`config.mk`:
```
export PLATFORM = ihp-sg13g2
export DESIGN_NAME = anton_neopixel_stream_ctrl
export DESIGN_NICKNAME = d
export VERILOG_FILES = /design/src/rtl/anton_neopixel_stream_ctrl_pkg.sv /design/src/rtl/anton_neopixel_bit_timer.sv /design/src/rtl/anton_neopixel_stream_ctrl.sv
export SDC_FILE = /design/constraint.sdc
export NUM_CORES = 1
export LEC_CHECK = 0
export BUFFER_PORTS_ARGS = -buffer_cell sg13g2_buf_2
export CORE_MARGIN = 20
export CORE_UTILIZATION = 55
export CTS_BUF_LIST = sg13g2_buf_16
export CTS_CLUSTER_DIAMETER = 80
export DETAILED_ROUTE_END_ITERATION = 7
export PLACE_DENSITY_LB_ADDON = 0.05
export SLEW_MARGIN = 25
export SYNTH_ARGS = -nofsm -noshare
export SYNTH_HDL_FRONTEND = slang
export SYNTH_SLANG_ARGS = --single-unit
```
`constraint.sdc`:
```
create_clock -name busClk -period 3.3 [get_ports busClk]
set_input_delay 0.165 -clock busClk [delete_from_list [all_inputs] [get_ports busClk]]
set_output_delay 0.165 -clock busClk [all_outputs]
set_load 0.02 [all_outputs]
```
`src/rtl/anton_neopixel_stream_ctrl_pkg.sv`:
```
// Shared defaults, FSM state type and constant helpers for the neopixel stream controller.
package anton_neopixel_stream_ctrl_pkg;

    localparam int unsigned BUFFER_END_DEFAULT  = 255;
    localparam int unsigned NEO_T0H_DEFAULT     = 8;
    localparam int unsigned NEO_T1H_DEFAULT     = 16;
    localparam int unsigned NEO_TBIT_DEFAULT    = 25;
    localparam int unsigned NEO_TRESET_DEFAULT  = 1000;

    typedef enum logic [2:0] {
        ST_IDLE,
        ST_LOAD,
        ST_BIT_HI,
        ST_BIT_LO,
        ST_GAP
    } neo_state_e;

    function automatic int unsigned clog2(input int unsigned value);
        int unsigned result;
        result = 0;
        if (value > 1) begin
            for (int unsigned v = value - 1; v > 0; v = v >> 1) begin
                result++;
            end
        end
        return result;
    endfunction

    function automatic int unsigned max_u(input int unsigned a, input int unsigned b);
        return (a > b) ? a : b;
    endfunction

endpackage

```
`src/rtl/anton_neopixel_bit_timer.sv`:
```
// Cycle counter for one WS2812 bit period or the reset gap; flags the phase ends.
module anton_neopixel_bit_timer
    import anton_neopixel_stream_ctrl_pkg::*;
#(
    parameter int unsigned T0H    = NEO_T0H_DEFAULT,
    parameter int unsigned T1H    = NEO_T1H_DEFAULT,
    parameter int unsigned TBIT   = NEO_TBIT_DEFAULT,
    parameter int unsigned TRESET = NEO_TRESET_DEFAULT
) (
    input  logic busClk,
    input  logic busResetN,
    input  logic clr_i,
    input  logic bitVal_i,
    input  logic shortBit_i,
    output logic hiDone_o,
    output logic bitDone_o,
    output logic gapDone_o
);

    localparam int unsigned CNT_BITS = clog2(max_u(TBIT, TRESET) + 1);

    localparam logic [CNT_BITS-1:0] T0H_LAST    = CNT_BITS'(T0H - 1);
    localparam logic [CNT_BITS-1:0] T1H_LAST    = CNT_BITS'(T1H - 1);
    localparam logic [CNT_BITS-1:0] TBIT_LAST   = CNT_BITS'(TBIT - 1);
    localparam logic [CNT_BITS-1:0] TBIT_SHORT  = CNT_BITS'(TBIT - 2);
    localparam logic [CNT_BITS-1:0] TRESET_LAST = CNT_BITS'(TRESET - 1);

    logic [CNT_BITS-1:0] cycCnt_q;
    logic [CNT_BITS-1:0] cycCnt_d;

    always_comb begin
        cycCnt_d = clr_i ? '0 : cycCnt_q + 1'b1;
    end

    always_ff @(posedge busClk) begin
        if (!busResetN) begin
            cycCnt_q <= '0;
        end else begin
            cycCnt_q <= cycCnt_d;
        end
    end

    // Short bit ends one cycle early so the following LOAD cycle completes the low phase.
    assign hiDone_o  = (cycCnt_q == (bitVal_i ? T1H_LAST : T0H_LAST));
    assign bitDone_o = (cycCnt_q == (shortBit_i ? TBIT_SHORT : TBIT_LAST));
    assign gapDone_o = (cycCnt_q == TRESET_LAST);

endmodule

```
`src/rtl/anton_neopixel_stream_ctrl.sv`:
```
// Frame sequencer: walks the pixel buffer, serialises bytes MSB-first as WS2812 pulses, then holds the reset gap.
module anton_neopixel_stream_ctrl
    import anton_neopixel_stream_ctrl_pkg::*;
#(
    parameter int unsigned BUFFER_END  = BUFFER_END_DEFAULT,
    parameter int unsigned T0H         = NEO_T0H_DEFAULT,
    parameter int unsigned T1H         = NEO_T1H_DEFAULT,
    parameter int unsigned TBIT        = NEO_TBIT_DEFAULT,
    parameter int unsigned TRESET      = NEO_TRESET_DEFAULT,
    localparam int unsigned BUFFER_BITS = clog2(BUFFER_END + 1)
) (
    input  logic                   busClk,
    input  logic                   busResetN,
    input  logic                   regCtrlRun,
    input  logic                   regCtrlLimit,
    input  logic                   regCtrl32bit,
    input  logic [12:0]            regMax,
    output logic [BUFFER_BITS-1:0] pixelAddr,
    input  logic [7:0]             pixelByte,
    output logic                   neoData,
    output logic                   busy,
    output logic                   streamSyncOf
);

    neo_state_e             state_q, state_d;
    logic [BUFFER_BITS-1:0] addr_q, addr_d;
    logic [BUFFER_BITS-1:0] lastIdx_q, lastIdx_d;
    logic                   mode32_q, mode32_d;
    logic [7:0]             shift_q, shift_d;
    logic [2:0]             bitCnt_q, bitCnt_d;
    logic                   neo_q, busy_q;

    logic [31:0]            regMaxW;
    logic [BUFFER_BITS-1:0] frameLast;
    logic [BUFFER_BITS:0]   nextAddr;
    logic                   lastByte;
    logic                   shortBit;
    logic                   timerClr;
    logic                   hiDone, bitDone, gapDone;

    assign regMaxW   = {19'd0, regMax};
    assign frameLast = (regCtrlLimit && (regMaxW < BUFFER_END)) ? BUFFER_BITS'(regMaxW)
                                                                : BUFFER_BITS'(BUFFER_END);

    // One extra bit of width so stepping past the buffer end is visible to the compare.
    always_comb begin
        nextAddr = {1'b0, addr_q} + 1'b1;
        if (mode32_q && (nextAddr[1:0] == 2'b11)) begin
            nextAddr = nextAddr + 1'b1;
        end
    end

    assign lastByte = (nextAddr > {1'b0, lastIdx_q});
    assign shortBit = (bitCnt_q == 3'd0) && !lastByte;

    anton_neopixel_bit_timer #(
        .T0H    (T0H),
        .T1H    (T1H),
        .TBIT   (TBIT),
        .TRESET (TRESET)
    ) u_bit_timer (
        .busClk     (busClk),
        .busResetN  (busResetN),
        .clr_i      (timerClr),
        .bitVal_i   (shift_q[7]),
        .shortBit_i (shortBit),
        .hiDone_o   (hiDone),
        .bitDone_o  (bitDone),
        .gapDone_o  (gapDone)
    );

    always_comb begin
        state_d      = state_q;
        addr_d       = addr_q;
        lastIdx_d    = lastIdx_q;
        mode32_d     = mode32_q;
        shift_d      = shift_q;
        bitCnt_d     = bitCnt_q;
        timerClr     = 1'b0;
        streamSyncOf = 1'b0;
        case (state_q)
            ST_IDLE: begin
                timerClr = 1'b1;
                if (regCtrlRun) begin
                    state_d   = ST_LOAD;
                    addr_d    = '0;
                    lastIdx_d = frameLast;
                    mode32_d  = regCtrl32bit;
                end
            end
            ST_LOAD: begin
                timerClr = 1'b1;
                shift_d  = pixelByte;
                bitCnt_d = 3'd7;
                state_d  = ST_BIT_HI;
            end
            ST_BIT_HI: begin
                if (hiDone) begin
                    state_d = ST_BIT_LO;
                end
            end
            ST_BIT_LO: begin
                if (bitDone) begin
                    timerClr = 1'b1;
                    if (bitCnt_q != 3'd0) begin
                        bitCnt_d = bitCnt_q - 3'd1;
                        shift_d  = {shift_q[6:0], 1'b0};
                        state_d  = ST_BIT_HI;
                    end else if (lastByte) begin
                        state_d = ST_GAP;
                    end else begin
                        addr_d  = nextAddr[BUFFER_BITS-1:0];
                        state_d = ST_LOAD;
                    end
                end
            end
            ST_GAP: begin
                if (gapDone) begin
                    streamSyncOf = 1'b1;
                    state_d      = ST_IDLE;
                end
            end
            default: state_d = ST_IDLE;
        endcase
    end

    always_ff @(posedge busClk) begin
        if (!busResetN) begin
            state_q   <= ST_IDLE;
            addr_q    <= '0;
            lastIdx_q <= '0;
            mode32_q  <= 1'b0;
            shift_q   <= '0;
            bitCnt_q  <= '0;
            neo_q     <= 1'b0;
            busy_q    <= 1'b0;
        end else begin
            state_q   <= state_d;
            addr_q    <= addr_d;
            lastIdx_q <= lastIdx_d;
            mode32_q  <= mode32_d;
            shift_q   <= shift_d;
            bitCnt_q  <= bitCnt_d;
            neo_q     <= (state_d == ST_BIT_HI);
            busy_q    <= (state_d != ST_IDLE);
        end
    end

    assign pixelAddr = addr_q;
    assign neoData   = neo_q;
    assign busy      = busy_q;

endmodule

```
==> results of run 1 <==
[worst paths after layout]
kind	from	end	slack [ns]	cells past startpoint
hold / removal	regCtrl32bit	mode32_q	0.18	3
setup / recovery	pixelAddr[0]	pixelAddr[0]	1.37	9
setup reg to reg	pixelAddr[0]	pixelAddr[0]	1.37	9
hold reg to reg	shift_q[0]	shift_q[0]	0.29	2
[sequential cells by signal, indices dropped and copies added (netlist names), 3 cells and up]
signal and cells:
lastIdx_q 8, shift_q 8, u_bit_timer.cycCnt_q 10, pixelAddr 8, bitCnt_q 3, state_q 3
[kinds of logic after synthesis]
group	after synthesis	synth area share [%]
AOI/OAI and AO/OA	54	10.45
xor gates and xnor gates	13	3.814
buffers and inverters	31	4.694
DFF	43	42.58
muxes	6	2.384
other	1	0.1467
and+or+nand+nor	197	35.94
[critical path, delay by kind of cell, from the launching register on]
family / cells / cell delay, ns
DFF: 1 / 0.22
AOI/OAI and AO/OA: 4 / 0.68
buffers and inverters: 1 / 0.14
and+or+nand+nor: 4 / 0.77
[power breakdown]
group	internal, mW	switching [mW]
Clock	0.400	0.164
Combinational	0.0380	0.0545
Sequential	0.734	0.0119
Total	1.17	0.231
[through the flow]
stage / std cells / worst slack (ns) / instance area, um^2 / util, %
2_1_floorplan: 387 / 1.706 / 5253 / -
3_3_place_gp: 427 / 1.478 / 5576 / 65.00
3_5_place_dp: 427 / 1.384 / 5576 / 65.00
4_1_cts: 441 / 1.345 / 6011 / 70.07
5_1_grt: 441 / 1.170 / 6011 / 70.07
6_report: 441 / 1.369 / 6011 / 70.07
[cell type report]
type                    instances  area, um^2
clock buffers                   9       408.2
clock inverters                 5       27.22
fillers                       441        2567
inverters                      15       83.46
multi-input cells             270        2602
flip-flops and latches         43        2107
tie cells                      43       312.1
repair buffers                 56       471.7
[cell usage in the layout (no fill, tap or decap)]
master	instances
a21oi_1	36
and4_1	1
nand3_1	19
buf_2	36
nor3_2	1
inv_2	1
a221oi_1	2
and3_1	3
xnor2_1	9
or4_1	2
or2_2	2
a22oi_1	4
nor2_2	1
mux2_1	1
nor2b_1	8
o21ai_1	10
a21o_1	1
inv_1	19
nand3b_1	9
nand2b_1	10
nor4_2	2
mux2_2	5
and2_1	13
a21oi_2	1
xor2_1	4
or3_1	2
nor3_1	25
nor4_1	6
dfrbpq_1	43
buf_1	20
buf_16	9
or2_1	2
nand4_1	7
nor2_1	40
tiehi	43
nand2_1	42
and3_2	1
or4_2	1
[layer usage]
| layer | global-route usage (%) | vias to the layer above | part of all wire, % | wire length, um |
|---|---|---|---|---|
| Metal1 | - | 1364 | - | - |
| Metal3 | 11.19 | 42 | 43 | 3983 |
| Metal2 | 19.45 | 1068 | 56 | 5135 |
| Metal4 | 0 | 0 | 1.4 | 130 |
| Metal5 | 0 | - | 0 | 0 |
==> summary.txt, run 1 <==
Outcome
  • Outcome: finished clean

Routing
  • Pre-Repair DR Iteration Count: 4
  • Post-Route WL: 9.249 mm
  • Detailed Route Iter0 Violations: 163
  • # DRC: 0
  • WL/cell: 20.97 um
  • Via density: 5.610
  • Antenna Nets Post-Route: 0
  • Total number of vias: 2474

Yosys
  • Synth cell count leaders: 43 x dfrbpq_1, 42 x nand2_1, 40 x nor2_1
  • Post-synth cell types: 39
  • Most frequent cell after synthesis: dfrbpq_1
  • Top cell type's share of synthesized area: 42.58%
  • Mapped Cells: 345
  • Cell taking the most area after synthesis: dfrbpq_1
  • Post-synthesis sequential area ratio: 42.58%
  • Synth Register Bits: 43
  • Top cells by area, synth: dfrbpq_1 43%, a21oi_1 6.6%, nand2_1 6.2%, nor2_1 5.9%, nor3_1 4.6%
  • Mapped Area: 4948 um^2
  • Ys flop type: dfrbpq_1
  • Yosys synthesis warning count: 1
  • Syn_area_per_cell: 14.34 um^2

Global route
  • Initial antenna violation count: 0
  • Largest net degree at the start of global routing: 9
  • Congestion Overflow GR: 0
  • Global-route wire length before repair: 15.13 mm
  • Vias in the first global route: 2497
  • Total Routing Usage GR: 7.400%

STA
  • Final Hold Fails: 0
  • Final setup vio count: 0
  • Measured slew at the worst slew-check pin: 0.6536 ns
  • Fmax: 0.5178 GHz
  • Setup_tns: 0 ns
  • Min Tclk post-route: 1.931 ns
  • Hold_ws: 0.1810 ns
  • Max Slew Vio Count: 0
  • Max transition margin: 73.93%
  • RSZ-0062 raised after global routing: false
  • Skew final: 0.004744 ns
  • Max-fanout violation count: 0
  • Period utilization: 58.52%

Critical path
  • CP cell instances: o21ai_1 -> nor4_2 -> buf_1 -> a22oi_1 -> and3_1 -> a21oi_2 -> nor4_2 -> nand3b_1 -> a21oi_1
  • Slowest cell on the critical path: o21ai_1
  • Critical path class: flop to flop
  • CP Data Arrival Time: 1.96 ns
  • CP max stage delay: 0.37 ns
  • Crit path max fanout: 8
  • Crit path launch type: flop
  • Worst endpoint required time: 3.33 ns
  • Most frequent CP cell: nor4_2
  • Setup crit end kind: flop

Floorplan
  • Row cnt: 24
  • CORE AREA: 8578 um^2
  • Chip Width: 134.8 um
  • Total Die Area: 18180 um^2
  • Chip height: 134.8 um
  • Tap cells: 0
  • Initial core utilization: 57.68%
  • I/O pin cnt: 37

Clocking
  • Post-CTS sizing: 0
  • Depth of the CTS H-tree: 3
  • CTS tree: built
  • Clock slew at reported path FFs: 0.02 ns
  • Worst-Skew Late Latency: 0.16 ns
  • CTS hold repair buffers: 0
  • Post-CTS setup buffers: 0
  • Deepest clock path buffer count: 2
  • Clock sinks: 43
  • CTS buffer count: 9
  • Root Buffer: buf_16

Final layout
  • Share of layout cells above drive strength 1: 13.61%
  • Final #Nets: 464
  • P&R area growth vs syn: 21.49%
  • Ant diodes: 0

Job
  • Max-cap violations: 0

Power and ir drop
  • Power, Total: 1.404 mW
  • Leak: 187.9 nW
  • Peak VDD IR: 0.002667 V
  • Pwr Density: 233.5 nW/um^2

Place
  • Final Wtd Congestion: 0.5165
  • PortBufs: 36
  • HPWL after DPL: 7.212 mm

Worst hold path
  • Hold WC Path Type: input pin to flop
No activity file was read; power rests on OpenSTA's default activity.
==> inputs of run 2 (changes only) <==
Clock period 3.3 ns to 1.8 ns, I/O delays scaled along.
==> summary.txt, run 2 (synthesis gave the netlist of run 1 again) <==
Floorplan
  • Initial core utilization: 57.68% (unchanged)
  • Tap cells: 0 (unchanged)
  • CORE AREA: 8578 um^2 (unchanged)
  • Row cnt: 24 (unchanged)
  • Chip Width: 134.8 um (unchanged)
  • Total Die Area: 18180 um^2 (unchanged)
  • I/O pin cnt: 37 (unchanged)
  • Chip height: 134.8 um (unchanged)

Final layout
  • Final core utilization: 71.57% (+1.5 points)
  • Max FFs per register: 10 (unchanged)
  • Ant diodes: 0 (unchanged)
  • Final #Nets: 478 (+3.0%)
  • Most frequent cells in the layout: 43 x dfrbpq_1, 43 x tiehi, 42 x nand2_1, 42 x buf_2, 40 x nor2_1
  • P&R area growth vs syn: 24.09%
  • Fillers: 450 (+2.0%)
  • Top reg by flops: u_bit_timer.cycCnt_q
  • Share of layout cells above drive strength 1: 14.73% (+1.1 points)

Global route
  • Vias in the first global route: 2656 (+6.4%)
  • Largest net degree at the start of global routing: 9 (unchanged)
  • Global-route wire length before repair: 15.63 mm (+3.3%)
  • Total Routing Usage GR: 7.616% (+0.22 points)
  • Congestion Overflow GR: 0 (unchanged)
  • Initial antenna violation count: 0 (unchanged)

Clocking
  • Clock sinks: 43 (unchanged)
  • CTS buffer count: 9 (unchanged)
  • CTS hold repair buffers: 0 (unchanged)
  • Depth of the CTS H-tree: 3 (unchanged)
  • Clock slew at reported path FFs: 0.02 ns (about the same)
  • Deepest clock path buffer count: 2 (unchanged)
  • Post-CTS sizing: 0 (unchanged)
  • CTS tree: built
  • Root Buffer: buf_16
  • Worst-Skew Late Latency: 0.16 ns (about the same)

STA
  • Setup_tns: 0 ns (unchanged)
  • RSZ-0062 raised after global routing: false
  • Worst Setup Slack, final: 0.1619 ns (-1.207 ns)
  • Period utilization: 91.00% (+32 points)
  • Final setup vio count: 0 (unchanged)
  • Min Tclk post-route: 1.638 ns (-0.2932 ns)
  • Skew final: 0.004875 ns (+0.0001317 ns)
  • Measured slew at the worst slew-check pin: 0.4714 ns (-0.1823 ns)
  • Fmax: 0.6105 GHz (+18%)
  • Max-fanout violation count: 0 (unchanged)
  • Max transition margin: 81.20% (+7.3 points)
  • Final Hold Fails: 0 (unchanged)
  • Max Slew Vio Count: 0 (unchanged)

Routing
  • Via density: 5.705 (+1.7%)
  • WL/cell: 20.83 um (-0.68%)
  • Post-Route WL: 9.478 mm (+2.5%)
  • Total number of vias: 2596 (+4.9%)
  • Antenna Nets Post-Route: 0 (unchanged)
  • # DRC: 0 (unchanged)
  • Detailed Route Iter0 Violations: 136 (-17%)
  • Pre-Repair DR Iteration Count: 4 (unchanged)

Worst hold path
  • Hold WC Path Type: input pin to flop
  • Hold path cells: 3 (unchanged)
  • Hold Startpoint: regCtrl32bit

Power and ir drop
  • Clock share of power: 40.2% (about the same)
  • Pwr Density: 420.5 nW/um^2 (+80%)
  • Switching Share: 16.52% (+0.072 points)
  • Leak: 179.7 nW (-4.4%)
  • Power, Total: 2.582 mW (+84%)
  • Switching power: 0.4266 mW (+85%)
  • Sequential share of power: 53.0% (-0.2 points)
  • Combinational share of power: 6.8% (+0.2 points)
  • P_int: 2.155 mW (+84%)
  • Peak VDD IR: 0.006229 V (+130%)

Critical path
  • Number of cells on the worst reg-to-reg path: 9 (unchanged)
  • Reg2reg start: pixelAddr[1]
  • Worst endpoint required time: 1.85 ns (-1.48 ns)
  • Setup crit start: pixelAddr[1]
  • Crit path launch type: flop
  • Critical path class: flop to flop
  • CP Data Arrival Time: 1.69 ns (-0.27 ns)
  • Crit path max fanout: 4 (-4)
  • Setup crit end kind: flop

Place
  • Final Wtd Congestion: 0.5191 (+0.50%)
  • Setup Slack @ Placement: -0.02886 ns (-1.412 ns)
  • PortBufs: 36 (unchanged)
  • HPWL after DPL: 7.441 mm (+3.2%)

Job
  • Max-cap violations: 0 (unchanged)

Outcome
  • Outcome: finished clean
-- run 2: cell count changes in the layout (fill, tap and decap cells not counted) --
cell,previous run,this run
buf_2,36,42
buf_8,0,1
buf_1,20,27
-- run 2: final timing paths --
check	end	slack, ns
setup / recovery	neoData	0.16
hold / removal	mode32_q	0.11
setup reg to reg	neoData	0.16
hold reg to reg	shift_q[0]	0.30
-- run 2: layout make-up --
cell class                 instances  area [um^2]  area share (%)
inverter                          15        83.46           1.359
tie                               43        312.1           5.083
clock buffer                       9        408.2           6.649
clock inverter                     5        27.22          0.4433
sequential                        43         2107           34.31
multi-input combinational        270         2602           42.38
timing repair buffer              70        600.6           9.781
-- run 2: repair_timing --
item	in CTS	in global routing
endpoints found under the setup margin	2	15
pin swaps	1	3
setup buffers	2	5
-- run 2: layer usage --
layer | up-vias | wire [um] | GRT usage, %
Metal5 | - | 0 | 0
Metal1 | 1396 | - | -
Metal2 | 1141 | 5071 | 19.79
Metal3 | 59 | 4110 | 11.68
Metal4 | 0 | 297 | 0
-- run 2: through the flow --
step,std cells,cell area [um^2],hold WS (ns)
after floorplan,387,5253,0.1771
after global placement,434,5634,0.2651
after detailed placement,434,5634,0.2778
after CTS,450,6086,0.09641
after global routing,455,6140,0.1093
final,455,6140,0.1101
-- run 2: power groups by stage --
stage | Clock (mW) | Sequential (mW) | Combinational [mW]
after floorplan | 0 | 1.37 | 0.115
final | 1.04 | 1.37 | 0.177
after detailed placement | 0 | 1.38 | 0.169
after CTS | 1.05 | 1.37 | 0.171
after global placement | 0 | 1.38 | 0.166
after global routing | 1.09 | 1.37 | 0.198
-- run 2: critical path, stage by stage (launching register included) --
cell,delay (ns)
dfrbpq_1,0.23
o21ai_1,0.13
buf_1,0.11
nor3_1,0.14
xnor2_1,0.10
a221oi_1,0.21
and3_2,0.20
nor2_2,0.07
a221oi_1,0.20
and2_1,0.13
==> inputs of run 3 (changes only) <==
Settings changed: ABC_AREA set to 1, SKIP_CTS_REPAIR_TIMING set to 1.
==> summary.txt, run 3 <==
STA
  • RSZ-0062 raised after global routing: true
  • Skew final: 0.001497 ns (-0.003379 ns)
  • Fmax: 0.4907 GHz (-20%)
  • Min Tclk post-route: 2.038 ns (+0.3998 ns)
  • Worst Setup Slack, final: -0.2379 ns (-0.3998 ns)
  • Max-fanout violation count: 0 (unchanged)
  • Measured slew at the worst slew-check pin: 0.4826 ns (+0.01121 ns)
  • Final Hold Fails: 0 (unchanged)
  • Final setup vio count: 34 (+34)
  • Period utilization: 113.2% (+22 points)
  • Max Slew Vio Count: 0 (unchanged)
  • Max transition margin: 80.75% (-0.45 points)

Floorplan
  • Row cnt: 23 (-4.2%)
  • I/O pin cnt: 37 (unchanged)
  • Total Die Area: 17600 um^2 (-3.2%)
  • Chip height: 132.7 um (-1.6%)
  • Tap cells: 0 (unchanged)
  • Chip Width: 132.7 um (-1.6%)
  • CORE AREA: 8012 um^2 (-6.6%)
  • Initial core utilization: 58.92% (+1.2 points)

Final layout
  • Final std cells w/o fill: 483 (+6.2%)
  • Share of layout cells above drive strength 1: 18.01% (+3.3 points)
  • Most frequent cells in the layout: 49 x buf_1, 45 x inv_1, 44 x nor2_1, 43 x tiehi, 41 x buf_2
  • Commonest non-fill, non-tap cell in the layout: buf_1
  • Cell area after layout: 6198 um^2 (+0.95%)
  • Ant diodes: 0 (unchanged)
  • Max FFs per register: 10 (unchanged)
  • Final #Nets: 504 (+5.4%)
  • Top reg by flops: u_bit_timer.cycCnt_q
  • P&R area growth vs syn: 31.28%

Yosys
  • Syn_area_per_cell: 13.80 um^2 (-3.7%)
  • Mapped Area: 4721 um^2 (-4.6%)
  • Ys flop type: dfrbpq_1
  • Post-synthesis xor/xnor area fraction: 2.152% (-1.7 points)
  • Top cells by area, synth: dfrbpq_1 45%, nor2_1 7.2%, nand2_1 6.5%, a21oi_1 5.6%, nand3_1 5.6%
  • Main combinational cell family by area after synthesis: simple AND/OR/NAND/NOR gates
  • Yosys synthesis warning count: 1 (unchanged)
  • Complex-gate fraction of the synthesized area: 12.22% (+1.8 points)
  • Synth cell count leaders: 47 x nor2_1, 43 x dfrbpq_1, 42 x nand2_1
  • Post-synth cell types: 29 (-26%)
  • Most frequent cell after synthesis: nor2_1
  • Mapped Cells: 342 (-0.87%)
  • Mux share of post-synthesis cell area: 0% (-2.4 points)
  • Post-synthesis sequential area ratio: 44.62% (+2.0 points)
  • Top cell type's share of synthesized area: 44.62% (+2.0 points)
  • Synth Register Bits: 43 (unchanged)
  • Cell taking the most area after synthesis: dfrbpq_1
  • Simple-Gate Fraction of Synth Area: 33.74% (-2.2 points)

Critical path
  • Setup crit end kind: flop
  • Crit path max fanout: 5 (+1)
  • CP Data Arrival Time: 2.07 ns (+0.38 ns)
  • Crit path launch type: flop
  • Critical path class: flop to flop
  • Worst endpoint required time: 1.84 ns (about the same)

Global route
  • Congestion Overflow GR: 0 (unchanged)
  • Total Routing Usage GR: 7.480% (-0.14 points)
  • Largest net degree at the start of global routing: 9 (unchanged)
  • Initial antenna violation count: 0 (unchanged)
  • Global-route wire length before repair: 15.06 mm (-3.6%)
  • Vias in the first global route: 2609 (-1.8%)

Place
  • Final Wtd Congestion: 0.5742 (+11%)
  • HPWL after DPL: 7.107 mm (-4.5%)
  • Placed insts: 455 (+4.8%)
  • Placed Area: 5626 um^2 (-0.13%)
  • PortBufs: 36 (unchanged)

Clocking
  • CTS tree: built
  • Worst-Skew Late Latency: 0.16 ns (about the same)
  • Clock slew at reported path FFs: 0.02 ns (about the same)
  • CTS buffer count: 9 (unchanged)
  • Deepest clock path buffer count: 2 (unchanged)
  • Clock sinks: 43 (unchanged)
  • Root Buffer: buf_16
  • Depth of the CTS H-tree: 3 (unchanged)

Power and ir drop
  • Switching power: 0.5349 mW (+25%)
  • Leak: 150.3 nW (-16%)
  • Switching Share: 19.15% (+2.6 points)
  • Pwr Density: 450.7 nW/um^2 (+7.2%)
  • P_int: 2.259 mW (+4.8%)
  • Sequential share of power: 50.2% (-2.8 points)
  • Peak VDD IR: 0.009268 V (+49%)
  • Clock share of power: 37.6% (-2.6 points)
  • Combinational share of power: 12.2% (+5.4 points)

Routing
  • WL/cell: 19.59 um (-5.9%)
  • Detailed Route Iter0 Violations: 135 (-0.74%)
  • Post-Route WL: 9.464 mm (-0.15%)
  • Antenna Nets Post-Route: 0 (unchanged)
  • Pre-Repair DR Iteration Count: 4 (unchanged)
  • Via density: 5.437 (-4.7%)
  • # DRC: 0 (unchanged)
  • Total number of vias: 2626 (+1.2%)

Worst hold path
  • Hold WC Path Type: input pin to flop

Job
  • Max-cap violations: 0 (unchanged)

Outcome
  • Failing checks: negative setup slack
  • Outcome: finished with violations
run 3: layout make-up:
class                           instances  area (um^2)
Sequential cell                        43         2112
Timing Repair Buffer                   94        803.8
Fill cell                             368         1814
Multi-Input combinational cell        247         2302
Clock inverter                          7        38.10
Clock buffer                            9        408.2
Inverter                               40        221.4
Tie cell                               43        312.1
run 3: final timing paths:
path,startpoint,endpoint,slack (ns),cells past startpoint
max,pixelAddr[2],shift_q[4],-0.24,15
max reg2reg,pixelAddr[2],shift_q[4],-0.24,15
min,regMax[7],lastIdx_q[7],0.14,3
min reg2reg,shift_q[1],shift_q[1],0.30,2
run 3: logic make-up (layout without fill, tap and decap cells):
logic type      after synthesis  in the layout
other cells                   1             43
compound gates               60             60
flops                        43             43
xor+xnor                      7              7
buf+inv                      51            150
simple gates                180            180
run 3: power groups by stage:
stage	registers [mW]	clock network, mW	logic (mW)
after floorplan	1.42	0	0.192
after global placement	1.41	0	0.304
after detailed placement	1.41	0	0.313
after CTS	1.40	1.06	0.317
after global routing	1.41	1.10	0.378
final	1.40	1.05	0.341
run 3: routing by layer:
layer   routed length (um)  vias to the layer above  track usage [%]
Metal1                   -                     1404                -
Metal2                4934                     1165            18.75
Metal4                 305                        0                0
Metal5                   0                        -                0
Metal3                4224                       57            12.00
run 3: per-stage QoR:
stage               power [mW]  util [%]  hold WS [ns]  TNS [ns]  worst slack, ns
finish                   2.794     77.36        0.1393    -7.024          -0.2379
global route             2.887     77.36        0.1486    -11.67          -0.3745
CTS                      2.783     75.79        0.1354    -6.887          -0.2840
detailed placement       1.724     70.22        0.2973    -2.922          -0.1675
global placement         1.714     70.22        0.2966    -1.086         -0.08164
floorplan                1.613         -        0.2168         0       0.00003397
run 3: worst max-delay path: stages (launching register included):
cell      delay (ns)
dfrbpq_2        0.21
nand3_1         0.14
buf_1           0.12
nand2_2         0.05
nand2_2         0.07
nor2_2          0.06
nand4_1         0.14
xnor2_1         0.17
a22oi_1         0.15
nand4_1         0.17
nand2_1         0.07
nand4_1         0.18
buf_2           0.15
buf_2           0.10
nand3_1         0.04
a21oi_1         0.08
